===== src/rtl/uart_ram_dumper.sv =====
// uart_ram_dumper
//   Streams a block of RAM words out to a UART TX FIFO, one byte at a time,
//   least-significant byte of each word first.
//
// Ports
//   clk, rstb         : clock (rising edge) / asynchronous active-low reset
//   start             : one-cycle dump request, honoured only while idle
//   start_addr        : first word address, sampled on an accepted start
//   word_cnt          : number of words to dump (0 gives an immediate done)
//   abort             : abandon the current dump, no done pulse
//   busy              : high whenever a dump is in progress
//   done              : one-cycle pulse when a dump finishes normally
//   ram_rd_en/ram_addr: single-cycle RAM read strobe and word address
//   ram_rd_data       : RAM read data, valid the cycle after ram_rd_en
//   tx_wr_req/data    : byte offered to the TX FIFO, held until accepted
//   tx_wr_ready       : TX FIFO accepts a byte when tx_wr_req & tx_wr_ready

module uart_ram_dumper #(
    parameter int ADDR_LEN = 14,
    parameter int XLEN     = 32
) (
    input  logic                clk,
    input  logic                rstb,
    input  logic                start,
    input  logic [ADDR_LEN-1:0] start_addr,
    input  logic [ADDR_LEN:0]   word_cnt,
    input  logic                abort,
    output logic                busy,
    output logic                done,
    output logic                ram_rd_en,
    output logic [ADDR_LEN-1:0] ram_addr,
    input  logic [XLEN-1:0]     ram_rd_data,
    output logic                tx_wr_req,
    output logic [7:0]          tx_wr_data,
    input  logic                tx_wr_ready
);

    localparam int NB   = XLEN / 8;
    localparam int IDXW = (NB > 1) ? $clog2(NB) : 1;
    localparam int CW   = ADDR_LEN + 1;

    typedef enum logic [2:0] {
        S_IDLE,
        S_READ,
        S_CAPTURE,
        S_SEND,
        S_NEXT
    } state_t;

    state_t              r_state;
    logic                r_busy;
    logic                r_done;
    logic                r_rd_en;
    logic [ADDR_LEN-1:0] r_addr;
    logic [CW-1:0]       r_rem;
    logic [XLEN-1:0]     r_buf;
    logic [IDXW-1:0]     r_idx;
    logic                r_tx_req;
    logic [7:0]          r_tx_data;

    logic                w_xfer;
    logic                w_last;
    logic [IDXW-1:0]     w_idx_nxt;
    logic [ADDR_LEN-1:0] w_addr_nxt;
    logic [CW-1:0]       w_rem_nxt;

    assign w_xfer     = r_tx_req & tx_wr_ready;
    assign w_last     = (r_idx == IDXW'(NB - 1));
    assign w_idx_nxt  = r_idx + IDXW'(1);
    assign w_addr_nxt = r_addr + ADDR_LEN'(1);   // natural wrap at 2^ADDR_LEN
    assign w_rem_nxt  = r_rem - CW'(1);

    always_ff @(posedge clk or negedge rstb) begin
        if (!rstb) begin
            r_state   <= S_IDLE;
            r_busy    <= 1'b0;
            r_done    <= 1'b0;
            r_rd_en   <= 1'b0;
            r_addr    <= '0;
            r_rem     <= '0;
            r_buf     <= '0;
            r_idx     <= '0;
            r_tx_req  <= 1'b0;
            r_tx_data <= '0;
        end else begin
            r_done <= 1'b0;
            if (abort && r_state != S_IDLE) begin
                // A byte accepted this same cycle is already gone; just stop.
                r_state  <= S_IDLE;
                r_busy   <= 1'b0;
                r_rd_en  <= 1'b0;
                r_tx_req <= 1'b0;
            end else begin
                case (r_state)
                    S_IDLE: begin
                        if (start && !abort) begin
                            if (word_cnt != '0) begin
                                r_addr  <= start_addr;
                                r_rem   <= word_cnt;
                                r_rd_en <= 1'b1;
                                r_busy  <= 1'b1;
                                r_state <= S_READ;
                            end else begin
                                r_done <= 1'b1;
                            end
                        end
                    end
                    S_READ: begin
                        r_rd_en <= 1'b0;
                        r_state <= S_CAPTURE;
                    end
                    S_CAPTURE: begin
                        // Present byte 0 straight from the RAM bus so SEND
                        // starts with a valid byte on its first cycle.
                        r_buf     <= ram_rd_data;
                        r_idx     <= '0;
                        r_tx_req  <= 1'b1;
                        r_tx_data <= ram_rd_data[7:0];
                        r_state   <= S_SEND;
                    end
                    S_SEND: begin
                        if (w_xfer) begin
                            if (w_last) begin
                                r_tx_req <= 1'b0;
                                r_state  <= S_NEXT;
                            end else begin
                                r_idx     <= w_idx_nxt;
                                r_tx_data <= r_buf[8*int'(w_idx_nxt) +: 8];
                            end
                        end
                    end
                    S_NEXT: begin
                        r_rem  <= w_rem_nxt;
                        r_addr <= w_addr_nxt;
                        if (w_rem_nxt == '0) begin
                            r_done  <= 1'b1;
                            r_busy  <= 1'b0;
                            r_state <= S_IDLE;
                        end else begin
                            r_rd_en <= 1'b1;
                            r_state <= S_READ;
                        end
                    end
                    default: begin
                        r_busy   <= 1'b0;
                        r_rd_en  <= 1'b0;
                        r_tx_req <= 1'b0;
                        r_state  <= S_IDLE;
                    end
                endcase
            end
        end
    end

    assign busy       = r_busy;
    assign done       = r_done;
    assign ram_rd_en  = r_rd_en;
    assign ram_addr   = r_addr;
    assign tx_wr_req  = r_tx_req;
    assign tx_wr_data = r_tx_data;

endmodule


===== config.mk =====
export PLATFORM = ihp-sg13g2
export DESIGN_NAME = uart_ram_dumper
export DESIGN_NICKNAME = d
export VERILOG_FILES = /design/src/rtl/uart_ram_dumper.sv
export SDC_FILE = /design/constraint.sdc
export NUM_CORES = 1
export LEC_CHECK = 0
export ABC_AREA = 1
export BUFFER_PORTS_ARGS = -buffer_cell sg13g2_buf_2
export CORE_MARGIN = 22
export CORE_UTILIZATION = 50
export CTS_BUF_LIST = sg13g2_buf_4 sg13g2_buf_8
export DETAILED_ROUTE_END_ITERATION = 10
export GPL_ROUTABILITY_DRIVEN = 0
export PLACE_DENSITY = 0.75
export SYNTH_ARGS = -nofsm -noshare
export SYNTH_HDL_FRONTEND = slang
export SYNTH_SLANG_ARGS = --single-unit

===== constraint.sdc =====
create_clock -name clk -period 2 [get_ports clk]
set_input_delay 0.4 -clock clk [delete_from_list [all_inputs] [get_ports clk]]
set_output_delay 0.4 -clock clk [all_outputs]
set_load 0.02 [all_outputs]

==> run summary, run 1 <==
Status = complete, but fails checks
Failing checks = max-fanout violations
Initial antenna violation count = 0
Largest family of logic cells by synthesized area = compound AO/OA/AOI/OAI gates
Worst EP arrival = 1980 ps
Cells after Synth = 426
GRT Total Usage = 7.716%
Post-synthesis mux area share = 7.942%
Max Clk Rate = 566.8 MHz
Setup Buffers After CTS = 0
Remaining Overflow, GRT = 0
Cell area power density = 735.1 nW/µm²
Sequential fraction of the synthesis area = 53.95%
Non-Filler Instances = 563
Worst Path Max Fanout = 5
Setup total negative slack = 0 ps
# DRC = 0
Antenna Violating Nets Remaining = 0
Die Y = 163.0 µm
Hold Buf Count CTS = 0
N_taps = 0
Area Overhead vs Synth = 20.11%
Setup CP Type = reg -> reg
Max-fanout violation count = 1
Worst-path clk slew = 30 ps
Vias = 3436
N_diodes = 0
Simple-Gate Fraction of Synth Area = 15.19%
Syn Std Cell Area = 7083 µm²
Crit end category = flip-flop
RSZ-0062 raised after global routing = false
TritonCTS Buffers = 17
Synth warn = 1
PostCTS Resize Cnt = 0
H-tree Lvls = 4
Worst Max-Slew Pin Slew = 364.0 ps
Unique cell type count in the Yosys netlist = 23
Min-delay worst type = in -> reg
Tcrit/Tclk final = 88.21%
Syn nets = 492
CTS Sinks = 78
Share of layout cells above drive strength 1 = 20.25%
Post-Route WL = 14690 µm
XOR/XNOR Fraction of Synth Area = 0.8198%
Die area = 26580 µm²
Critical path launch point type = flip-flop
Ys flop type = dfrbpq_1
Minimum clock period = 1764 ps
Area of the core = 13890 µm²
Hpwl dp = 11730 µm
Vias/cell = 6.103
LEAKAGE = 385.8 nW
Max-Cap Viols = 0
Finished layout cell area = 8508 µm²
Final setup fails = 0
Starting Density = 50.99%
Clock Latency Late Sink = 340 ps
Final Max Slew Viols = 0
Mean routed wirelength per cell = 26.09 µm
Die width = 163.0 µm
Number of synthesized register bits = 78
Nets = 629
IO buf count = 91
CTS root buffer = buf_4
Syn Area/Cell = 16.63 µm²
Largest net degree at the start of global routing = 17
Maximum VDD drop = 16.32 mV
Compound-Gate Fraction of Synth Area = 17.38%
Vias in the first global route = 3546
Clk buf depth = 2
# rows = 31
IO Count = 92
Router iterations before antenna repair = 4
DRT iter0 DRCs = 126
Dpl cells = 544
Worst slew margin = 85.48%
Hold Vio Cnt, Final = 0
Setup Skew = 5.816 ps
Global-route wire length before repair = 22750 µm
CP required = 2220 ps
Post-Place Cell Area = 8105 µm²
CTS tree = built
per-stage QoR:
step                      total power [mW]  worst slack [ps]  hold WS (ps)  util, %
final                                6.254             235.7         241.8    61.24
after global routing                 6.598             82.10         203.2    61.24
after CTS                            6.279             268.6         224.8    61.24
after detailed placement             5.258             73.80         281.2    58.34
after global placement               5.192             198.2         278.6    58.34
after floorplan                      4.607             458.5         278.8        -
worst max-delay path: stages, from the launching register on:
cell      delay [ps]
dfrbpq_1         210
nor2_2           110
nand3_1          160
nor3_2           110
nand4_1          270
nor3_2           230
xnor2_1          140
nor2_1           110
nand3_1          160
nand2_1           60
nand2_1           50
nand2_1           40
flip-flops by register name, indices dropped and copies added, names as in the netlist:
signal      count
r_buf          32
r_rem          15
ram_addr       14
tx_wr_data      8
r_state         3
r_idx           2
busy            1
done            1
ram_rd_en       1
tx_wr_req       1
cells in the mapped netlist (5+ instances only):
library cell / n / share of area [%]
o21ai_1: 44 / 5.6
nor2_1: 31 / 3.2
nand4_1: 5 / 0.77
nor3_1: 5 / 0.64
a22oi_1: 27 / 4.1
mux2_1: 31 / 7.9
buf_1: 16 / 1.6
nand3_1: 14 / 1.8
dfrbpq_1: 78 / 54
nor2b_1: 8 / 1.0
a21oi_1: 48 / 6.1
inv_1: 40 / 3.1
nand2b_1: 6 / 0.77
nand2_1: 49 / 5.0
a21o_1: 7 / 1.3
report_power, final:
part           switching, mW  internal, mW
logic                   1.04         0.770
registers              0.294          3.14
clock network          0.402         0.605
total                   1.74          4.52
layout by cell type (no fill, tap or decap), types with 8 or more instances in the layout:
| cell type | count |
|---|---|
| a22oi_1 | 27 |
| nor2b_1 | 8 |
| buf_1 | 43 |
| dfrbpq_1 | 78 |
| nand2_1 | 49 |
| buf_2 | 91 |
| buf_8 | 16 |
| inv_1 | 42 |
| mux2_1 | 31 |
| o21ai_1 | 44 |
| nor2_1 | 31 |
| nand3_1 | 14 |
| a21oi_1 | 48 |
cells by family after synthesis:
logic type / Yosys count
AO/OA/AOI/OAI: 127
XOR/XNOR: 4
buffers and inverters: 56
flip-flops: 78
multiplexers: 31
AND/OR/NAND/NOR: 130
per-layer routing:
metal   share of wire, %  global-route usage, %  routed length (µm)  vias to the layer above
Metal2                56                  20.24                8189                     1554
Metal1                 -                      -                   -                     1821
Metal3                42                  11.66                6224                       61
Metal5                 0                      0                   0                        -
Metal4               1.9                      0                 275                        0
area by class of cell:
type / instances / area, µm²
fill: 725 / 5385
sequential: 78 / 3821
multi-input combinational: 292 / 2928
timing repair buffer: 134 / 1138
clock buffer: 17 / 391.9
inverter: 40 / 217.7
clock inverter: 2 / 10.89
path summary, 6_finish.rpt:
check / startpoint / end / slack [ps] / depth (start not counted)
max in group asynchronous: rstb / ram_addr[0]$_DFFE_PN0P_ / 1130 / 3
hold reg to reg: tx_wr_data[6]$_DFFE_PN0P_ / tx_wr_data[6]$_DFFE_PN0P_ / 290 / 2
min in group asynchronous: rstb / busy$_DFFE_PN0P_ / 300 / 1
setup reg to reg: r_rem[0]$_DFFE_PN0P_ / ram_rd_en$_DFFE_PN0P_ / 240 / 11
setup / recovery: r_rem[0]$_DFFE_PN0P_ / ram_rd_en$_DFFE_PN0P_ / 240 / 11
hold / removal: ram_rd_data[1] / r_buf[1]$_DFFE_PN0P_ / 240 / 3
(Power assumes the default switching activity.)
==> inputs of run 2 (changes only) <==
--- a/config.mk
+++ b/config.mk
@@ -7,12 +7,14 @@
 export LEC_CHECK = 0
 export ABC_AREA = 1
 export BUFFER_PORTS_ARGS = -buffer_cell sg13g2_buf_2
+export CELL_PAD_IN_SITES_DETAIL_PLACEMENT = 1
+export CELL_PAD_IN_SITES_GLOBAL_PLACEMENT = 1
 export CORE_MARGIN = 22
-export CORE_UTILIZATION = 50
+export CORE_UTILIZATION = 44
 export CTS_BUF_LIST = sg13g2_buf_4 sg13g2_buf_8
 export DETAILED_ROUTE_END_ITERATION = 10
 export GPL_ROUTABILITY_DRIVEN = 0
-export PLACE_DENSITY = 0.75
+export PLACE_DENSITY_LB_ADDON = 0.1
 export SYNTH_ARGS = -nofsm -noshare
 export SYNTH_HDL_FRONTEND = slang
 export SYNTH_SLANG_ARGS = --single-unit
==> run 2 against run 1 <==
The run still ends with max-fanout violations unresolved. Wire length increased by 9.4%. Clock power about the same. Sequential share of layout area barely moved. Worst hold slack worse by 2.4 ps. Clock skew fell by 2.1 ps. Largest power group unchanged. Highest routed layer unchanged.
==> run summary, run 2 (synthesis results as in run 1) <==
Maximum VDD drop = 12.16 mV (was 16.32 mV)
Hold Vio Cnt, Final = 0 (unchanged)
RSZ-0062 raised after global routing = false (unchanged)
Max FFs per register = 32 (unchanged)
Remaining Overflow, GRT = 0 (unchanged)
Failing checks = max-fanout violations (unchanged)
Logic pwr share = 29.0% (was 28.9%)
Tot Pwr = 6.292 mW (was 6.254 mW)
N_diodes = 0 (unchanged)
CTS Sinks = 78 (unchanged)
Hold_ws = 239.4 ps (was 241.8 ps)
# rows = 33 (was 31)
Largest net degree at the start of global routing = 17 (unchanged)
Vias/cell = 6.096 (was 6.103)
Initial antenna violation count = 0 (unchanged)
Post-Route WL = 16080 µm (was 14690 µm)
Starting Density = 44.81% (was 50.99%)
TritonCTS Buffers = 17 (unchanged)
IO Count = 92 (unchanged)
Hpwl dp = 12910 µm (was 11730 µm)
Tcrit/Tclk final = 86.91% (was 88.21%)
Most flops, register = r_buf (unchanged)
PostCTS Resize Cnt = 0 (unchanged)
Max-Cap Viols = 0 (unchanged)
Clk buf depth = 2 (unchanged)
Critical-path top delay cell = nand4_1 (unchanged)
LEAKAGE = 450.8 nW (was 385.8 nW)
Final Max Slew Viols = 0 (unchanged)
H-tree Lvls = 4 (unchanged)
Cell area power density = 739.1 nW/µm² (was 735.1 nW/µm²)
Setup total negative slack = 0 ps (unchanged)
Crit end category = flip-flop (unchanged)
Setup CP Type = reg -> reg (unchanged)
Min-delay worst type = in -> reg (unchanged)
Commonest non-fill, non-tap cell in the layout = buf_2 (unchanged)
Final setup fails = 0 (unchanged)
CTS tree = built (unchanged)
Sw frac = 28.18% (was 27.77%)
Worst slew margin = 84.80% (was 85.48%)
# DRC = 0 (unchanged)
Status = complete, but fails checks (unchanged)
P_int = 4.519 mW (was 4.517 mW)
Cells along the critical path = nor2_2 > nand3_1 > nor3_2 > nand4_1 > nor3_2 > nand4_1 > nand2_2 > nand3_1 > nand2_1 > nand2_1 > nand2_1 (was nor2_2 > nand3_1 > nor3_2 > nand4_1 > nor3_2 > xnor2_1 > nor2_1 > nand3_1 > nand2_1 > nand2_1 > nand2_1)
NetSw = 1.773 mW (was 1.737 mW)
Area of the core = 15810 µm² (was 13890 µm²)
Hold Buf Count CTS = 0 (unchanged)
Global-route wire length before repair = 25210 µm (was 22750 µm)
Cell family with the largest share of critical-path delay = simple AND/OR/NAND/NOR gates (unchanged)
Antenna Violating Nets Remaining = 0 (unchanged)
Setup Skew = 3.703 ps (was 5.816 ps)
Clock Latency Late Sink = 330 ps (was 340 ps)
Vias = 3432 (was 3436)
CP bufs+invs = 0 (unchanged)
Setup Buffers After CTS = 0 (unchanged)
Die width = 170.9 µm (was 163.0 µm)
DRT iter0 DRCs = 116 (was 126)
CTS root buffer = buf_4 (unchanged)
Worst EP arrival = 1950 ps (was 1980 ps)
Area Overhead vs Synth = 20.18% (was 20.11%)
Layout fillers = 1078 (was 725)
Mean routed wirelength per cell = 28.56 µm (was 26.09 µm)
Worst Max-Slew Pin Slew = 381.1 ps (was 364.0 ps)
Clk pwr share = 16.3% (was 16.1%)
Max-fanout violation count = 1 (unchanged)
IO buf count = 91 (unchanged)
Max Clk Rate = 575.3 MHz (was 566.8 MHz)
Worst Path Max Fanout = 5 (unchanged)
Die Y = 170.9 µm (was 163.0 µm)
Worst-path clk slew = 30 ps (about the same)
N_taps = 0 (unchanged)
Most frequent cells in the layout = buf_2 (92), dfrbpq_1 (78), nand2_1 (49) (was buf_2 (91), dfrbpq_1 (78), nand2_1 (49))
Top cell by count, worst path = nand2_1 (unchanged)
Nets = 629 (unchanged)
Critical path launch point type = flip-flop (unchanged)
Vias in the first global route = 3812 (was 3546)
Share of power burned in registers = 54.8% (was 54.9%)
CP required = 2210 ps (was 2220 ps)
CP peak stage delay = 260 ps (was 270 ps)
Die area = 29200 µm² (was 26580 µm²)
Share of layout cells above drive strength 1 = 20.60% (was 20.25%)
Router iterations before antenna repair = 4 (unchanged)
GRT Total Usage = 7.708% (was 7.716%)
Minimum clock period = 1738 ps (was 1764 ps)
run 2: worst paths after layout:
path / endpoint / startpoint / depth (start not counted) / slack, ps
min in group asynchronous: r_buf[17]$_DFFE_PN0P_ / rstb / 1 / 260
worst max register to register: ram_rd_en$_DFFE_PN0P_ / r_rem[2]$_DFFE_PN0P_ / 11 / 260
max in group asynchronous: ram_addr[6]$_DFFE_PN0P_ / rstb / 3 / 1160
worst min register to register: tx_wr_data[3]$_DFFE_PN0P_ / tx_wr_data[3]$_DFFE_PN0P_ / 2 / 290
worst min-delay path: ram_addr[11]$_DFFE_PN0P_ / start_addr[11] / 3 / 240
worst max-delay path: ram_rd_en$_DFFE_PN0P_ / r_rem[2]$_DFFE_PN0P_ / 11 / 260
run 2: through the flow:
stage | cells | setup WS, ps | cell area, µm² | util (%)
CTS | 563 | 224.9 | 8510 | 53.83
global route | 563 | 0.8382 | 8513 | 53.86
global placement | 544 | 151.1 | 8107 | 51.29
floorplan | 426 | 458.5 | 7083 | -
finish | 563 | 261.8 | 8513 | 53.86
detailed placement | 544 | 103.6 | 8107 | 51.29
run 2: final cells by class:
class | count | area (µm²) | share of cell area [%]
Sequential cell | 78 | 3821 | 44.88
Multi-Input combinational cell | 292 | 2932 | 34.44
Timing Repair Buffer | 134 | 1139 | 13.38
Clock buffer | 17 | 391.9 | 4.604
Inverter | 40 | 217.7 | 2.558
Clock inverter | 2 | 10.89 | 0.1279
run 2: tightest hold or removal path, delay by kind of cell:
kind / cells / cell delay, ps
and+or+nand+nor: 1 / 30
buffers and inverters: 1 / 60
AOI/OAI and AO/OA: 1 / 50
run 2: layer usage:
| layer | global-route usage [%] | routed length [µm] |
|---|---|---|
| Metal3 | 12.13 | 7098 |
| Metal4 | 0 | 83 |
| Metal5 | 0 | 0 |
| Metal2 | 19.58 | 8895 |
run 2: power groups by stage:
| stage | registers, mW | clock network [mW] | logic [mW] |
|---|---|---|---|
| 6_report | 3.45 | 1.02 | 1.82 |
| 3_3_place_gp | 3.44 | 0 | 1.78 |
| 2_1_floorplan | 3.50 | 0 | 1.11 |
| 5_1_grt | 3.51 | 1.10 | 2.04 |
| 3_5_place_dp | 3.46 | 0 | 1.83 |
| 4_1_cts | 3.45 | 1.04 | 1.84 |
==> inputs of run 3 (changes only) <==
--- a/config.mk
+++ b/config.mk
@@ -5,16 +5,17 @@
 export SDC_FILE = /design/constraint.sdc
 export NUM_CORES = 1
 export LEC_CHECK = 0
-export ABC_AREA = 1
+export ABC_AREA = 0
 export BUFFER_PORTS_ARGS = -buffer_cell sg13g2_buf_2
 export CELL_PAD_IN_SITES_DETAIL_PLACEMENT = 1
 export CELL_PAD_IN_SITES_GLOBAL_PLACEMENT = 1
 export CORE_MARGIN = 22
-export CORE_UTILIZATION = 44
+export CORE_UTILIZATION = 46
 export CTS_BUF_LIST = sg13g2_buf_4 sg13g2_buf_8
 export DETAILED_ROUTE_END_ITERATION = 10
 export GPL_ROUTABILITY_DRIVEN = 0
 export PLACE_DENSITY_LB_ADDON = 0.1
+export SKIP_LAST_GASP = 1
 export SYNTH_ARGS = -nofsm -noshare
 export SYNTH_HDL_FRONTEND = slang
 export SYNTH_SLANG_ARGS = --single-unit
==> run 3 against run 2 <==
The flow still finishes with violations (max-fanout violations). Wire length is 10% higher. Non-clock buffer count up 11. Area after synthesis up 8.1%. Combinational power is 58% lower. Highest routed layer unchanged.
==> run summary, run 3 <==
Mean routed wirelength per cell = 31.99 µm (was 28.56 µm)
Worst-path clk slew = 40 ps (was 30 ps)
Cells along the critical path = or4_1 > nor3_1 > buf_1 > nand4_1 > nand3_1 > o21ai_1 (was nor2_2 > nand3_1 > nor3_2 > nand4_1 > nor3_2 > nand4_1 > nand2_2 > nand3_1 > nand2_1 > nand2_1 > nand2_1)
RSZ-0062 raised after global routing = false (unchanged)
# DRC = 0 (unchanged)
Final Max Slew Viols = 0 (unchanged)
Setup Skew = 4.626 ps (was 3.703 ps)
Starting Density = 47.74% (was 44.81%)
Number of synthesized register bits = 78 (unchanged)
Final setup fails = 0 (unchanged)
Setup CP Type = reg -> reg (unchanged)
CP peak stage delay = 380 ps (was 260 ps)
Hold depth = 3 (unchanged)
Max FFs per register = 32 (unchanged)
Critical-path top delay cell = nor3_1 (was nand4_1)
Antenna Violating Nets Remaining = 0 (unchanged)
XOR/XNOR Fraction of Synth Area = 0% (was 0.8198%)
Tcrit/Tclk final = 76.44% (was 86.91%)
Synth top area share = 49.89% (was 53.95%)
N_taps = 0 (unchanged)
N_diodes = 0 (unchanged)
GRT Total Usage = 8.030% (was 7.708%)
Post-Route WL = 17750 µm (was 16080 µm)
Hpwl dp = 13830 µm (was 12910 µm)
Unique cell type count in the Yosys netlist = 29 (was 23)
Commonest non-fill, non-tap cell in the layout = buf_2 (unchanged)
Setup Buffers After CTS = 0 (unchanged)
Cells after Synth = 429 (was 426)
Die Y = 173.0 µm (was 170.9 µm)
Largest family of logic cells by synthesized area = simple AND/OR/NAND/NOR gates (was compound AO/OA/AOI/OAI gates)
Minimum clock period = 1529 ps (was 1738 ps)
CP required = 2210 ps (about the same)
R2R depth = 6 (was 11)
Worst slew margin = 83.19% (was 84.80%)
Cell area power density = 521.2 nW/µm² (was 739.1 nW/µm²)
Metal3 Use GR = 12.21% (was 12.13%)
Post-synthesis mux area share = 12.51% (was 7.942%)
Vias in the first global route = 3983 (was 3812)
Post-synth top area cell = dfrbpq_1 (unchanged)
PostCTS Resize Cnt = 0 (unchanged)
Syn Std Cell Area = 7660 µm² (was 7083 µm²)
Most numerous cell in the Yosys netlist = dfrbpq_1 (unchanged)
Synth warn = 1 (unchanged)
IO Count = 92 (unchanged)
Routed wl Metal4 = 103 µm (was 83 µm)
Grt peak-use layer = Metal2 (unchanged)
Setup total negative slack = 0 ps (unchanged)
Area contributors post-synth = dfrbpq_1 (50%), mux2_1 (8.5%), a21oi_1 (5.1%), o21ai_1 (4.6%), mux4_1 (4.0%) (was dfrbpq_1 (54%), mux2_1 (7.9%), a21oi_1 (6.1%), o21ai_1 (5.6%), nand2_1 (5.0%))
Sequential fraction of the synthesis area = 49.89% (was 53.95%)
Metal2 WL = 9986 µm (was 8895 µm)
Remaining Overflow, GRT = 0 (unchanged)
Hold Buf Count CTS = 0 (unchanged)
Tot Pwr = 4.634 mW (was 6.292 mW)
Critical path launch point type = flip-flop (unchanged)
Die area = 29940 µm² (was 29200 µm²)
Metal2 usage = 20.94% (was 19.58%)
Most flops, register = r_buf (unchanged)
Worst Max-Slew Pin Slew = 421.5 ps (was 381.1 ps)
H-tree Lvls = 4 (unchanged)
Worst EP arrival = 1740 ps (was 1950 ps)
Status = complete, but fails checks (unchanged)
Global-route wire length before repair = 27620 µm (was 25210 µm)
Worst Path Max Fanout = 7 (was 5)
Syn nets = 495 (was 492)
Max-Cap Viols = 0 (unchanged)
Hold Vio Cnt, Final = 0 (unchanged)
Crit end category = flip-flop (unchanged)
Global-route Metal4 utilization = 0% (unchanged)
LEAKAGE = 448.0 nW (was 450.8 nW)
Area Overhead vs Synth = 16.06% (was 20.18%)
Maximum VDD drop = 4.210 mV (was 12.16 mV)
Share of layout cells above drive strength 1 = 20.00% (was 20.60%)
Initial antenna violation count = 0 (unchanged)
Area of the core = 16050 µm² (was 15810 µm²)
Max-fanout violation count = 1 (unchanged)
Router iterations before antenna repair = 4 (unchanged)
WL Metal3 = 7663 µm (was 7098 µm)
Min-delay worst type = in -> reg (unchanged)
Most frequent cells in the layout = buf_2 (93), dfrbpq_1 (78), buf_1 (52) (was buf_2 (92), dfrbpq_1 (78), nand2_1 (49))
Vias = 3651 (was 3432)
CTS root buffer = buf_4 (unchanged)
Post-synth top cells = dfrbpq_1 (78), a21oi_1 (43), o21ai_1 (39) (was dfrbpq_1 (78), nand2_1 (49), a21oi_1 (48))
DRT iter0 DRCs = 206 (was 116)
Die width = 173.0 µm (was 170.9 µm)
# rows = 33 (unchanged)
Simple-Gate Fraction of Synth Area = 17.34% (was 15.19%)
Largest net degree at the start of global routing = 17 (unchanged)
Vias/cell = 6.578 (was 6.096)
TritonCTS Buffers = 17 (unchanged)
Max Clk Rate = 654.1 MHz (was 575.3 MHz)
CTS Sinks = 78 (unchanged)
Failing checks = max-fanout violations (unchanged)
IO buf count = 91 (unchanged)
Clk buf depth = 2 (unchanged)
Nets = 621 (was 629)
Clock Latency Late Sink = 340 ps (was 330 ps)
CTS tree = built (unchanged)
Ys flop type = dfrbpq_1 (unchanged)
Compound-Gate Fraction of Synth Area = 13.99% (was 17.38%)
Syn Area/Cell = 17.86 µm² (was 16.63 µm²)
[run 3: changes by cell type in the layout (fill, tap and decap cells not counted), sizes merged, moves of 8 or more]
cell and delta:
a22oi -13, nand2 -29, inv -24, buf +11, nand3 +15, nor2 -8
and2 +8, mux4 +8
[run 3: cell type report]
cell class	instances	area, µm²
timing repair buffer	145	1221
fill	1063	7156
clock inverter	2	10.89
inverter	16	87.09
clock buffer	17	391.9
sequential	78	3821
multi-input combinational	297	3358
[run 3: cells by family after synthesis]
| group | after synthesis |
|---|---|
| AOI/OAI and AO/OA | 109 |
| buffers and inverters | 54 |
| DFF | 78 |
| muxes | 44 |
| and+or+nand+nor | 144 |
[run 3: final timing paths]
path	startpoint	endpoint	slack, ps
max	r_rem[3]$_DFFE_PN0P_	r_rem[10]$_DFFE_PN0P_	470
min	start_addr[8]	ram_addr[8]$_DFFE_PN0P_	250
max reg2reg	r_rem[3]$_DFFE_PN0P_	r_rem[10]$_DFFE_PN0P_	470
min reg2reg	tx_wr_data[1]$_DFFE_PN0P_	tx_wr_data[1]$_DFFE_PN0P_	280
max in group asynchronous	rstb	r_buf[25]$_DFFE_PN0P_	1150
min in group asynchronous	rstb	r_buf[8]$_DFFE_PN0P_	310
[run 3: metrics by stage]
stage	utilization [%]	instances	area, µm²	hold WS, ps	worst slack, ps
after floorplan	-	429	7660	264.8	679.2
after global placement	52.89	536	8488	273.7	239.4
after detailed placement	52.89	536	8488	277.5	183.0
after CTS	55.40	555	8891	242.8	490.7
after global routing	55.40	555	8891	223.0	382.1
final	55.40	555	8891	251.9	471.1
[run 3: worst max-delay path: cells and delay by family (launching register included)]
| family | cells | cell delay (ps) |
|---|---|---|
| and+or+nand+nor | 4 | 910 |
| AOI/OAI and AO/OA | 1 | 50 |
| DFF | 1 | 240 |
| buffers and inverters | 1 | 200 |
[run 3: power breakdown]
group | total (mW) | internal (mW) | switching (mW)
registers | 2.83 | 2.62 | 0.211
clock network | 1.04 | 0.606 | 0.433
logic | 0.764 | 0.406 | 0.358
total | 4.63 | 3.63 | 1.00
[run 3: metal layers]
layer | vias to the layer above | part of all wire, %
Metal3 | 20 | 43
Metal2 | 1742 | 56
Metal5 | - | 0
Metal4 | 0 | 0.58
Metal1 | 1889 | -
